`config.mk`:
```
export PLATFORM = ihp-sg13g2
export DESIGN_NAME = fila_scheduler_flat
export DESIGN_NICKNAME = d
export VERILOG_FILES = /design/src/rtl/fila_scheduler_if.sv /design/src/rtl/fila_scheduler.sv /design/src/flat_wrapper.sv
export SDC_FILE = /design/constraint.sdc
export NUM_CORES = 1
export LEC_CHECK = 0
export BUFFER_PORTS_ARGS = -buffer_cell sg13g2_buf_2
export CAP_MARGIN = 30
export CORE_AREA = 20 20 83 86
export CTS_CLUSTER_SIZE = 5
export DETAILED_ROUTE_END_ITERATION = 10
export DIE_AREA = 0 0 103 106
export HOLD_SLACK_MARGIN = 0.1
export PLACE_DENSITY = 0.5
export SLEW_MARGIN = 20
export SYNTH_ARGS = -nofsm -noshare
export SYNTH_HDL_FRONTEND = slang
export SYNTH_SLANG_ARGS = --single-unit
```
`constraint.sdc`:
```
create_clock -name clk_10KHz -period 0.8 [get_ports clk_10KHz]
set_clock_uncertainty 0.2 [all_clocks]
set_input_delay 0.16 -clock clk_10KHz [delete_from_list [all_inputs] [get_ports clk_10KHz]]
set_output_delay 0.16 -clock clk_10KHz [all_outputs]
set_load 0.01 [all_outputs]
```
`src/rtl/fila_scheduler_if.sv`:
```
// fila_scheduler_if
//   Bundles the deserializer/consumer handshakes, the FIFO occupancy input and
//   the scheduler's strobes and status lines.
//   master : the scheduler side (drives strobes, status, stall count)
//   slave  : the environment side (deserializer, consumer, fila occupancy)
// Signals:
//   data_ready, deq_req, len_in                      environment -> scheduler
//   enqueue_out, ack_out, dequeue_out, deq_grant,
//   full_out, empty_out, busy_out, stall_cnt_out     scheduler -> environment
interface fila_scheduler_if #(
  parameter int LEN_W = 4
);
  logic             data_ready;
  logic             deq_req;
  logic [LEN_W-1:0] len_in;
  logic             enqueue_out;
  logic             ack_out;
  logic             dequeue_out;
  logic             deq_grant;
  logic             full_out;
  logic             empty_out;
  logic             busy_out;
  logic [7:0]       stall_cnt_out;

  modport master (
    input  data_ready, deq_req, len_in,
    output enqueue_out, ack_out, dequeue_out, deq_grant,
           full_out, empty_out, busy_out, stall_cnt_out
  );

  modport slave (
    output data_ready, deq_req, len_in,
    input  enqueue_out, ack_out, dequeue_out, deq_grant,
           full_out, empty_out, busy_out, stall_cnt_out
  );
endinterface

```
`src/rtl/fila_scheduler.sv`:
```
// fila_scheduler
//   Sequences enqueue/dequeue transfers into the 8-entry fila FIFO and
//   arbitrates between the deserializer (enqueue) and the consumer (dequeue)
//   with round-robin fairness on ties. All outputs are registered.
// Ports:
//   clk_10KHz  clock, all state on the rising edge
//   reset      asynchronous, active-high
//   bus        fila_scheduler_if.master (handshakes, len_in, strobes, status)
// Optional feature macro: STALL_CNT_EN
//   defined   -> stall_cnt_out counts IDLE edges where a byte waits on a full
//                FIFO, saturating at 255, cleared only by reset
//   undefined -> stall_cnt_out tied to zero
//
// state  | meaning
// IDLE   | waiting; evaluates enq_ok/deq_ok each edge
// ENQ    | enqueue_out/ack_out high for this cycle
// DEQ    | dequeue_out/deq_grant high for this cycle
// SETTLE | strobes low; lets fila's len_in update before the next decision
module fila_scheduler #(
  parameter int DEPTH = 8,
  parameter int LEN_W = 4
) (
  input logic             clk_10KHz,
  input logic             reset,
  fila_scheduler_if.master bus
);

  typedef enum logic [1:0] {IDLE, ENQ, DEQ, SETTLE} state_t;

  localparam logic [LEN_W-1:0] DEPTH_L = LEN_W'(DEPTH);

  state_t state;
  logic   ack_flag;
  logic   last_enq;   // 1: last grant went to enqueue, 0: to dequeue
  logic   is_full;
  logic   enq_ok;
  logic   deq_ok;
  logic   pick_enq;

  always_comb begin
    is_full  = (bus.len_in >= DEPTH_L);
    enq_ok   = bus.data_ready & ~ack_flag & ~is_full;
    deq_ok   = bus.deq_req & (bus.len_in != '0);
    // On a tie, serve the side that did not win last time.
    pick_enq = enq_ok & (~deq_ok | ~last_enq);
  end

  always_ff @(posedge clk_10KHz or posedge reset) begin
    if (reset) begin
      state           <= IDLE;
      ack_flag        <= 1'b0;
      last_enq        <= 1'b0;
      bus.enqueue_out <= 1'b0;
      bus.ack_out     <= 1'b0;
      bus.dequeue_out <= 1'b0;
      bus.deq_grant   <= 1'b0;
      bus.full_out    <= 1'b0;
      bus.empty_out   <= 1'b1;
      bus.busy_out    <= 1'b0;
    end else begin
      bus.enqueue_out <= 1'b0;
      bus.ack_out     <= 1'b0;
      bus.dequeue_out <= 1'b0;
      bus.deq_grant   <= 1'b0;
      bus.full_out    <= is_full;
      bus.empty_out   <= (bus.len_in == '0);

      case (state)
        IDLE: begin
          if (pick_enq) begin
            state           <= ENQ;
            bus.enqueue_out <= 1'b1;
            bus.ack_out     <= 1'b1;
            bus.busy_out    <= 1'b1;
            ack_flag        <= 1'b1;
            last_enq        <= 1'b1;
          end else if (deq_ok) begin
            state           <= DEQ;
            bus.dequeue_out <= 1'b1;
            bus.deq_grant   <= 1'b1;
            bus.busy_out    <= 1'b1;
            last_enq        <= 1'b0;
          end
        end
        ENQ, DEQ: begin
          state <= SETTLE;
        end
        SETTLE: begin
          state        <= IDLE;
          bus.busy_out <= 1'b0;
        end
        default: begin
          state        <= IDLE;
          bus.busy_out <= 1'b0;
        end
      endcase

      // A dropped data_ready re-arms acceptance in any state, including the
      // ENQ cycle itself; this overrides the set above.
      if (!bus.data_ready) begin
        ack_flag <= 1'b0;
      end
    end
  end

`ifdef STALL_CNT_EN
  logic [7:0] stall_cnt;

  always_ff @(posedge clk_10KHz or posedge reset) begin
    if (reset) begin
      stall_cnt <= 8'd0;
    end else if ((state == IDLE) && bus.data_ready && !ack_flag && is_full
                 && (stall_cnt != 8'hFF)) begin
      stall_cnt <= stall_cnt + 8'd1;
    end
  end

  assign bus.stall_cnt_out = stall_cnt;
`else
  assign bus.stall_cnt_out = 8'd0;
`endif

endmodule
```
`src/flat_wrapper.sv`:
```
// flat-port wrapper written by rule: the top's interface ports become plain ports
module fila_scheduler_flat 
#(
  parameter int DEPTH = 8,
  parameter int LEN_W = 4
)
  (clk_10KHz, reset, bus_data_ready, bus_deq_req, bus_len_in, bus_enqueue_out, bus_ack_out, bus_dequeue_out, bus_deq_grant, bus_full_out, bus_empty_out, bus_busy_out, bus_stall_cnt_out);
  fila_scheduler_if #(.LEN_W(LEN_W)) bus_i ();
  input logic clk_10KHz;
  input logic reset;
  input wire logic [$bits(bus_i.data_ready)-1:0] bus_data_ready;
  input wire logic [$bits(bus_i.deq_req)-1:0] bus_deq_req;
  input wire logic [$bits(bus_i.len_in)-1:0] bus_len_in;
  output wire logic [$bits(bus_i.enqueue_out)-1:0] bus_enqueue_out;
  output wire logic [$bits(bus_i.ack_out)-1:0] bus_ack_out;
  output wire logic [$bits(bus_i.dequeue_out)-1:0] bus_dequeue_out;
  output wire logic [$bits(bus_i.deq_grant)-1:0] bus_deq_grant;
  output wire logic [$bits(bus_i.full_out)-1:0] bus_full_out;
  output wire logic [$bits(bus_i.empty_out)-1:0] bus_empty_out;
  output wire logic [$bits(bus_i.busy_out)-1:0] bus_busy_out;
  output wire logic [$bits(bus_i.stall_cnt_out)-1:0] bus_stall_cnt_out;
  assign bus_i.data_ready = bus_data_ready;
  assign bus_i.deq_req = bus_deq_req;
  assign bus_i.len_in = bus_len_in;
  assign bus_enqueue_out = bus_i.enqueue_out;
  assign bus_ack_out = bus_i.ack_out;
  assign bus_dequeue_out = bus_i.dequeue_out;
  assign bus_deq_grant = bus_i.deq_grant;
  assign bus_full_out = bus_i.full_out;
  assign bus_empty_out = bus_i.empty_out;
  assign bus_busy_out = bus_i.busy_out;
  assign bus_stall_cnt_out = bus_i.stall_cnt_out;
  fila_scheduler #(.DEPTH(DEPTH), .LEN_W(LEN_W)) u_core (.clk_10KHz(clk_10KHz), .reset(reset), .bus(bus_i));
endmodule
```
==> flow_metrics.env, run 1 <==
export IMPL_max_slew_margin=0.9457
export IMPL_use_metal3=0.04937
export IMPL_grt_first_pass_wirelength_mm=2.664
export IMPL_grt_use_metal4=0
export IMPL_crit_path_top_delay_cell="or4_1"
export IMPL_setup_violations=8
export IMPL_num_vias=383
export IMPL_fmax_mhz=1121
export IMPL_fp_coreArea_um2=3774
export IMPL_arrival_ps=710
export IMPL_crit_chain="buf_16, or4_1, and3_2, nor4_2"
export IMPL_drv_fanout=0
export IMPL_fp_row_count=16
export IMPL_seqPwrFrac=0.608
export IMPL_violations="hold timing, setup timing"
export IMPL_die_area_um2=10920
export IMPL_antenna_cells=0
export IMPL_rsz0062_at_grt="yes"
export IMPL_synth_seq_area_share=0.5574
export IMPL_power_switching_mw=0.3192
export IMPL_io_buffers=14
export IMPL_slowest_delay_ps=230
export IMPL_routed_wirelength_mm=1.692
export IMPL_clockPowerShare=0.128
export IMPL_drc=0
export IMPL_cts_num_sinks=9
export IMPL_viasPerCell=4.728
export IMPL_drive_above_1_share=0.3210
export IMPL_avgRoutedWirePerCell_um=20.89
export IMPL_power_internal_mw=1.016
export IMPL_critPathMaxFanout=3
export IMPL_drtPass1Iterations=2
export IMPL_die_h_um=106
export IMPL_pre_cts_slack_ps=-251.1
export IMPL_busiest_layer="Metal3"
export IMPL_synth_top_cell_area_share=0.5574
export IMPL_yosysTopAreaCell="dfrbpq_1"
export IMPL_synth_cell_types=19
export IMPL_grt_remaining_overflow=0
export IMPL_clk_pin_slew_ps=50
export IMPL_grt_max_degree=9
export IMPL_fin_hold_ws_ps=-23.34
export IMPL_antenna_found_initial=0
export IMPL_syn_avg_cell_area_um2=15.82
export IMPL_crit_required_ps=620
export IMPL_cts_tree="built"
export IMPL_clk_path_buf_depth=2
export IMPL_criticalPathCategory="input pin to flop"
export IMPL_combPwrFrac=0.264
export IMPL_startpoint_type="input pin"
export IMPL_final_nets=90
export IMPL_hold_viol=1
export IMPL_power_leakage_nw=169.1
export IMPL_worst_slew_pin_slew_ps=136.2
export IMPL_fin_crit_sh=1.115
export IMPL_ff2ff_setup_slack_ps=-80
export IMPL_swShare=0.2390
export IMPL_slew_violations=0
export IMPL_syn_cell_area_um2=791.1
export IMPL_fill_cells=267
export IMPL_initial_utilization=0.2096
export IMPL_ir_worst_vdd_mv=4.010
export IMPL_use_metal2=0.04552
export IMPL_worst_slack_ps=-92.17
export IMPL_htree_levels=1
export IMPL_io_pins=23
export IMPL_dieWidth_um=103
export IMPL_grt_pass1_vias=439
export IMPL_status="finished with violations"
export IMPL_yosysWarnings=1
export IMPL_hold_class="input pin to flop"
export IMPL_clk_latency_ps=150
export IMPL_postRouteAntennaNets=0
export IMPL_gp_congestion=0.5535
export IMPL_ys_ff_latch=9
export IMPL_cts_buffers=3
export IMPL_maxCapViolCount=0
export IMPL_synthCells=50
export IMPL_tap_cells=0
export IMPL_cts_root_buf="buf_2"
export IMPL_power_density_nw_per_um2=1176
export IMPL_crit_path_end_kind="flop"
export IMPL_post_route_min_period_ps=892.2
export IMPL_grt_util_all_layers=0.02399
export IMPL_drt_initial_drc_count=8
export IMPL_areaGrowthSynthToFinish_pct=43.58
export IMPL_netlist_top_cells_area="dfrbpq_1 (56%), buf_1 (9.2%), o21ai_1 (4.6%)"
-- through the flow --
step,util,power [mW],cells,TNS [ps],cell area (um2)
after global placement,0.2663,1.138,72,-1375,1005
after detailed placement,0.2663,1.138,72,-1463,1005
final,0.3010,1.336,81,-456.1,1136
after floorplan,-,0.9987,57,-478.1,852.8
after global routing,0.3010,1.424,81,-858.8,1136
after CTS,0.2904,1.337,81,-411.4,1096
-- critical path: cells and delay by family --
family,cells,cell delay [ps]
simple gates,3,490
buf+inv,1,50
-- power groups by stage --
stage / sequential, mW / combinational [mW] / clock (mW)
global route: 0.821 / 0.401 / 0.201
detailed placement: 0.820 / 0.318 / 0
global placement: 0.821 / 0.316 / 0
CTS: 0.813 / 0.344 / 0.180
floorplan: 0.823 / 0.176 / 0
finish: 0.812 / 0.353 / 0.171
-- cells in the final DEF (no fill, tap or decap) --
cell type / count
a21o_1: 1
a21oi_2: 1
a22oi_1: 1
and3_2: 1
buf_1: 13
buf_16: 1
buf_2: 17
buf_8: 2
dfrbpq_1: 8
dfrbpq_2: 1
inv_1: 5
inv_2: 1
nand2_1: 4
nand2b_1: 1
nand3_1: 2
nor2_1: 3
nor2b_1: 1
nor3_1: 2
nor4_2: 2
o21ai_1: 4
or2_1: 1
or4_1: 1
tielo: 8
-- area by class of cell --
cell class              count  area (um2)  share of cell area
clock buffers               3       27.22             0.02396
clock inverters             1       5.443            0.004792
inverters                   5       29.03             0.02556
multi-input cells          25       259.5              0.2284
flip-flops and latches      9       442.7              0.3898
tie cells                   8       58.06             0.05112
repair buffers             30       313.9              0.2764
-- cells in the mapped netlist --
library cell,number
nor2_1,3
o21ai_1,4
or4_1,1
nand3_1,2
nor4_1,1
buf_1,10
nor4_2,1
nand2b_1,1
nand2_1,4
nor3_1,2
inv_1,5
a21o_1,1
and3_2,1
or2_1,1
dfrbpq_1,9
nor2b_1,1
tielo,1
a22oi_1,1
a21oi_1,1
-- routing by layer --
| layer | wire length, um | share of wire |
|---|---|---|
| Metal5 | 0 | 0 |
| Metal4 | 6 | 0.0035 |
| Metal3 | 1023 | 0.60 |
| Metal2 | 662 | 0.39 |
-- timing repair --
action / in CTS / in global routing
gates resized for setup: 3 / 4
setup endpoints to repair: 11 / 14
pin swaps: 5 / 2
setup buffers: 5 / 0
hold endpoints to repair: 9 / 9
-- logic make-up after synthesis --
group	share of synthesized area
DFF	0.5574
AOI/OAI and AO/OA	0.08711
and+or+nand+nor	0.2202
buffers and inverters	0.1262
other	0.009175
-- state kept, by name (all words and copies together), names as in the netlist --
register	cells
u_core.bus.full_out	1
u_core.bus.enqueue_out	1
u_core.state	2
u_core.bus.busy_out	1
u_core.bus.empty_out	1
u_core.ack_flag	1
u_core.bus.dequeue_out	1
u_core.last_enq	1
-- worst paths after layout --
check,from,end,depth (start not counted)
worst max-delay path,bus_len_in[2],u_core.bus.enqueue_out,4
worst min-delay path,bus_len_in[3],u_core.bus.full_out,2
worst max register to register,u_core.state[1],u_core.last_enq,3
worst min register to register,u_core.ack_flag,u_core.ack_flag,2
max in group asynchronous,reset,u_core.state[1],3
min in group asynchronous,reset,u_core.bus.dequeue_out,2
(Power assumes the default switching activity.)
==> run 2, diff against run 1 <==
- CELL_PAD_IN_SITES_DETAIL_PLACEMENT: default -> 1
- CELL_PAD_IN_SITES_GLOBAL_PLACEMENT: default -> 2
- PLACE_DENSITY: 0.5 -> 0.69
- clock period: 0.8 -> 1.1 ns (I/O delays scaled with it)
==> run 2 against run 1 <==
Net effect:
- the run now ends clean
- cell area is 12% lower
- critical endpoint is now u_core.state[0]
- sequential share of layout area is 5.0 points higher
- clock power is 25% lower
- first-iteration DRC count grew to 3.4 times the previous value
- critical path depth stayed put
- via count is 7.0% lower
- register-to-register slack better by 190 ps
- highest routed layer is now Metal3
- cell count is 12% lower
- core utilization is 3.6 points lower
- die area stayed put
==> flow_metrics.env, run 2 (synthesis results as in run 1) <==
export IMPL_viasPerCell=5.014
export IMPL_clk_path_buf_depth=2
export IMPL_ir_worst_vdd_mv=1.976
export IMPL_post_cts_repair_setup_buffers=0
export IMPL_grt_util_all_layers=0.02244
export IMPL_postCtsResizedCells=0
export IMPL_post_route_min_period_ps=1068
export IMPL_fmax_mhz=936.6
export IMPL_max_flop_register="u_core.state"
export IMPL_hold_class="input pin to flop"
export IMPL_avgRoutedWirePerCell_um=23.79
export IMPL_drc=0
export IMPL_htree_levels=1
export IMPL_maxCapViolCount=0
export IMPL_grt_remaining_overflow=0
export IMPL_drv_fanout=0
export IMPL_fp_row_count=16
export IMPL_layout_commonest_cell="buf_2"
export IMPL_areaGrowthSynthToFinish_pct=26.61
export IMPL_path_delay_family="buffers and inverters"
export IMPL_startpoint_type="input pin"
export IMPL_drt_initial_drc_count=27
export IMPL_grt_max_degree=7
export IMPL_setup_violations=0
export IMPL_power_leakage_nw=169.3
export IMPL_crit_required_ps=940
export IMPL_cts_root_buf="buf_2"
export IMPL_postRouteAntennaNets=0
export IMPL_final_nets=80
export IMPL_io_pins=23
export IMPL_grt_first_pass_wirelength_mm=2.556
export IMPL_clk_latency_ps=160
export IMPL_antenna_found_initial=0
export IMPL_io_buffers=14
export IMPL_cts_tree="built"
export IMPL_drtPass1Iterations=2
export IMPL_routed_wirelength_mm=1.689
export IMPL_crit_chain="dlygate4sd3_1, buf_2, and3_2, o21ai_1"
export IMPL_crit_buf_inv=2
export IMPL_hold_buffers=3
export IMPL_crit_path_end_kind="flop"
export IMPL_utilization=0.2654
export IMPL_critPathMaxFanout=4
export IMPL_die_h_um=106
export IMPL_arrival_ps=910
export IMPL_gp_congestion=0.5062
export IMPL_crit_path_top_delay_cell="dlygate4sd3_1"
export IMPL_worst_slew_pin_slew_ps=211.5
export IMPL_tap_cells=0
export IMPL_largest_reg_flops=2
export IMPL_antenna_cells=0
export IMPL_ff2ff_setup_slack_ps=110
export IMPL_initial_utilization=0.2096
export IMPL_slew_violations=0
export IMPL_cts_buffers=3
export IMPL_mostFrequentLayoutCells="buf_2 (18), dfrbpq_1 (9), tielo (8), inv_1 (6)"
export IMPL_fin_crit_sh=0.9707
export IMPL_dieWidth_um=103
export IMPL_die_area_um2=10920
export IMPL_clk_pin_slew_ps=60
export IMPL_hold_viol=0
export IMPL_hpwl_mm=1.454
export IMPL_num_vias=356
export IMPL_grt_pass1_vias=431
export IMPL_fill_cells=297
export IMPL_max_slew_margin=0.9156
export IMPL_status="complete, no violations"
export IMPL_drive_above_1_share=0.2817
export IMPL_criticalPathCategory="input pin to flop"
export IMPL_slowest_delay_ps=350
export IMPL_cts_num_sinks=9
export IMPL_fp_coreArea_um2=3774
export IMPL_rsz0062_at_grt="no"
export IMPL_power_density_nw_per_um2=923.8
export IMPL_finalPower_mw=0.9253
-- run 2: stage by stage --
stage	setup TNS (ps)	cells	worst slack (ps)	hold slack (ps)	cell area [um2]
5_1_grt	0	71	9.203	114.4	1002
6_report	0	71	32.26	107.4	1002
2_1_floorplan	0	57	121.9	52.23	841.9
3_3_place_gp	-6.745	64	-6.745	92.15	919.9
3_5_place_dp	-22.91	64	-22.91	98.35	919.9
4_1_cts	0	71	27.22	102.7	1002
-- run 2: final timing paths --
check                                    start                   end  depth (start not counted)
hold reg to reg            u_core.bus.busy_out   u_core.bus.busy_out                          2
min in group asynchronous                reset   u_core.bus.full_out                          2
hold / removal                   bus_len_in[2]  u_core.bus.empty_out                          2
max in group asynchronous                reset       u_core.state[0]                          3
setup reg to reg               u_core.state[1]       u_core.last_enq                          3
setup / recovery                   bus_deq_req       u_core.state[0]                          4
-- run 2: final cells by class --
type | count | area, um2 | area share
Clock buffer | 3 | 27.22 | 0.02717
Inverter | 5 | 27.22 | 0.02717
Tie cell | 8 | 58.06 | 0.05797
Clock inverter | 1 | 5.443 | 0.005435
Multi-Input combinational cell | 25 | 243.1 | 0.2428
Sequential cell | 9 | 440.9 | 0.4402
Timing Repair Buffer | 20 | 199.6 | 0.1993
-- run 2: worst reg2reg max path, stage delays in order (launching register included) --
cell and delay, ps:
dfrbpq_1 210, or2_1 140, nor4_1 210, a21o_1 120
-- run 2: power by group --
group          internal [mW]  total [mW]  switching (mW)
Combinational         0.0895       0.199           0.109
Sequential             0.553       0.598          0.0457
Clock                 0.0569       0.128          0.0712
Total                  0.699       0.925           0.226
-- run 2: per-layer routing --
layer,routed length (um),track usage
Metal4,0,0
Metal3,909,0.04147
Metal5,0,0
Metal2,779,0.04920
==> run 3, diff against run 2 <==
- CORE_AREA: 20 20 83 86 -> 30 30 93 96
- DIE_AREA: 0 0 103 106 -> 0 0 123 126
==> run 3 against run 2 <==
Net effect:
- clock power is essentially flat
- power grew 0.79%
- sequential share of layout area is 0.71 points lower
- cell count rose by 1.4%
- highest routed layer unchanged
- fmax down 1.2%
- global-route usage is 0.32 points lower
- die area rose by 42%
- setup slack lost 12 ps
- hold slack lost 6.2 ps
- largest power group unchanged
- core utilization shrank 1.2 points
- register-to-register slack about the same
- wire length is 25% higher
==> flow_metrics.env, run 3 (synthesis results as in run 1) <==
export IMPL_tap_cells=0
export IMPL_regToRegStartpoint="u_core.state[1]"
export IMPL_worst_slew_pin_slew_ps=228.2
export IMPL_fin_crit_sh=0.9820
export IMPL_status="complete, no violations"
export IMPL_crit_chain="dlygate4sd3_1, buf_2, and3_2, o21ai_1"
export IMPL_crit_path_end_kind="flop"
export IMPL_min_from="u_core.bus.busy_out"
export IMPL_clk_pin_slew_ps=50
export IMPL_htree_levels=1
export IMPL_rsz0062_at_grt="no"
export IMPL_seqPwrFrac=0.637
export IMPL_avgRoutedWirePerCell_um=29.38
export IMPL_drive_above_1_share=0.2778
export IMPL_dieWidth_um=123
export IMPL_clk_latency_ps=160
export IMPL_layout_commonest_cell="buf_2"
export IMPL_clk_path_buf_depth=2
export IMPL_routed_wirelength_mm=2.115
export IMPL_hold_class="flop to flop"
export IMPL_fmax_mhz=925.7
export IMPL_maxCapViolCount=0
export IMPL_utilization=0.2538
export IMPL_grt_util_all_layers=0.01926
export IMPL_cts_root_buf="buf_2"
export IMPL_num_vias=359
export IMPL_cts_num_sinks=9
export IMPL_hpwl_mm=1.764
export IMPL_areaGrowthSynthToFinish_pct=28.67
export IMPL_drt_initial_drc_count=8
export IMPL_postCtsResizedCells=0
export IMPL_io_pins=23
export IMPL_ir_worst_vdd_mv=2.359
export IMPL_die_area_um2=15500
export IMPL_cts_buffers=3
export IMPL_finalPower_mw=0.9325
export IMPL_drtPass1Iterations=2
export IMPL_power_leakage_nw=184.8
export IMPL_grt_pass1_vias=432
export IMPL_grt_first_pass_wirelength_mm=3.132
export IMPL_cts_tree="built"
export IMPL_post_route_min_period_ps=1080
export IMPL_clockPowerShare=0.138
export IMPL_initial_utilization=0.1973
export IMPL_mostFrequentLayoutCells="buf_2 (18), dfrbpq_1 (9), tielo (8), inv_1 (6)"
export IMPL_criticalPathCategory="input pin to flop"
export IMPL_swShare=0.2480
export IMPL_crit_buf_inv=2
export IMPL_drc=0
export IMPL_arrival_ps=900
export IMPL_slowest_delay_ps=360
export IMPL_power_internal_mw=0.7011
export IMPL_final_nets=81
export IMPL_critPathMaxFanout=4
export IMPL_max_flop_register="u_core.state"
export IMPL_combPwrFrac=0.225
export IMPL_power_switching_mw=0.2312
export IMPL_crit_required_ps=920
export IMPL_grt_max_degree=9
export IMPL_setup_violations=0
export IMPL_grt_remaining_overflow=0
export IMPL_slew_violations=0
export IMPL_gp_congestion=0.5404
export IMPL_fp_coreArea_um2=4010
export IMPL_viasPerCell=4.986
export IMPL_max_slew_margin=0.9090
export IMPL_crit_path_top_delay_cell="dlygate4sd3_1"
export IMPL_fp_row_count=17
export IMPL_io_buffers=14
export IMPL_drv_fanout=0
export IMPL_antenna_cells=0
export IMPL_hold_viol=0
export IMPL_post_cts_repair_setup_buffers=0
export IMPL_path_delay_family="buffers and inverters"
export IMPL_antenna_found_initial=0
export IMPL_postRouteAntennaNets=0
export IMPL_startpoint="bus_deq_req"
export IMPL_die_h_um=126
export IMPL_ff2ff_setup_slack_ps=110
export IMPL_startpoint_type="input pin"
export IMPL_largest_reg_flops=2
export IMPL_power_density_nw_per_um2=916.1
-- run 3: cell count changes in the layout (fill, tap and decap cells not counted), sizes merged --
cell | before | now
dlygate4sd3 | 3 | 4
-- run 3: cell type report --
type                    instances  area (um2)
tie cells                       8       58.06
multi-input cells              25       243.1
fillers                       303        2992
inverters                       5       27.22
clock buffers                   3       27.22
repair buffers                 21       215.9
clock inverters                 1       5.443
flip-flops and latches          9       440.9
-- run 3: worst paths after layout --
kind | to | cells after the start
min reg2reg | u_core.bus.busy_out | 2
max | u_core.state[0] | 4
max in group asynchronous | u_core.state[0] | 4
min in group asynchronous | u_core.bus.dequeue_out | 3
max reg2reg | u_core.last_enq | 3
min | u_core.bus.busy_out | 2
-- run 3: worst reg2reg max path: stages, from the launching register on --
cell	delay, ps
dfrbpq_1	210
or2_1	130
nor4_1	220
a21o_1	120
-- run 3: timing repair --
item                                    CTS  global route
endpoints found under the setup margin    0             1
hold buffers                              4             0
hold endpoints to repair                  5             0
-- run 3: power groups by stage --
stage / combinational [mW] / clock, mW / sequential [mW]
2_1_floorplan: 0.125 / 0 / 0.596
3_3_place_gp: 0.197 / 0 / 0.601
5_1_grt: 0.237 / 0.151 / 0.601
3_5_place_dp: 0.204 / 0 / 0.601
4_1_cts: 0.213 / 0.137 / 0.595
6_report: 0.210 / 0.129 / 0.594
-- run 3: per-layer routing --
| layer | GRT usage | vias up | wire, um |
|---|---|---|---|
| Metal3 | 0.03760 | 0 | 1170 |
| Metal1 | - | 198 | - |
| Metal2 | 0.03944 | 161 | 945 |
| Metal5 | 0 | - | 0 |
| Metal4 | 0 | 0 | 0 |
-- run 3: per-stage QoR --
step	instances	area [um2]	TNS [ps]	worst slack, ps	hold slack (ps)
after CTS	72	1018	0	11.16	104.3
final	72	1018	0	19.78	101.3
after detailed placement	64	919.9	-88.54	-58.76	89.43
after global placement	64	919.9	-27.59	-14.29	93.89
after floorplan	57	841.9	0	121.9	52.23
after global routing	72	1018	0	7.914	103.2
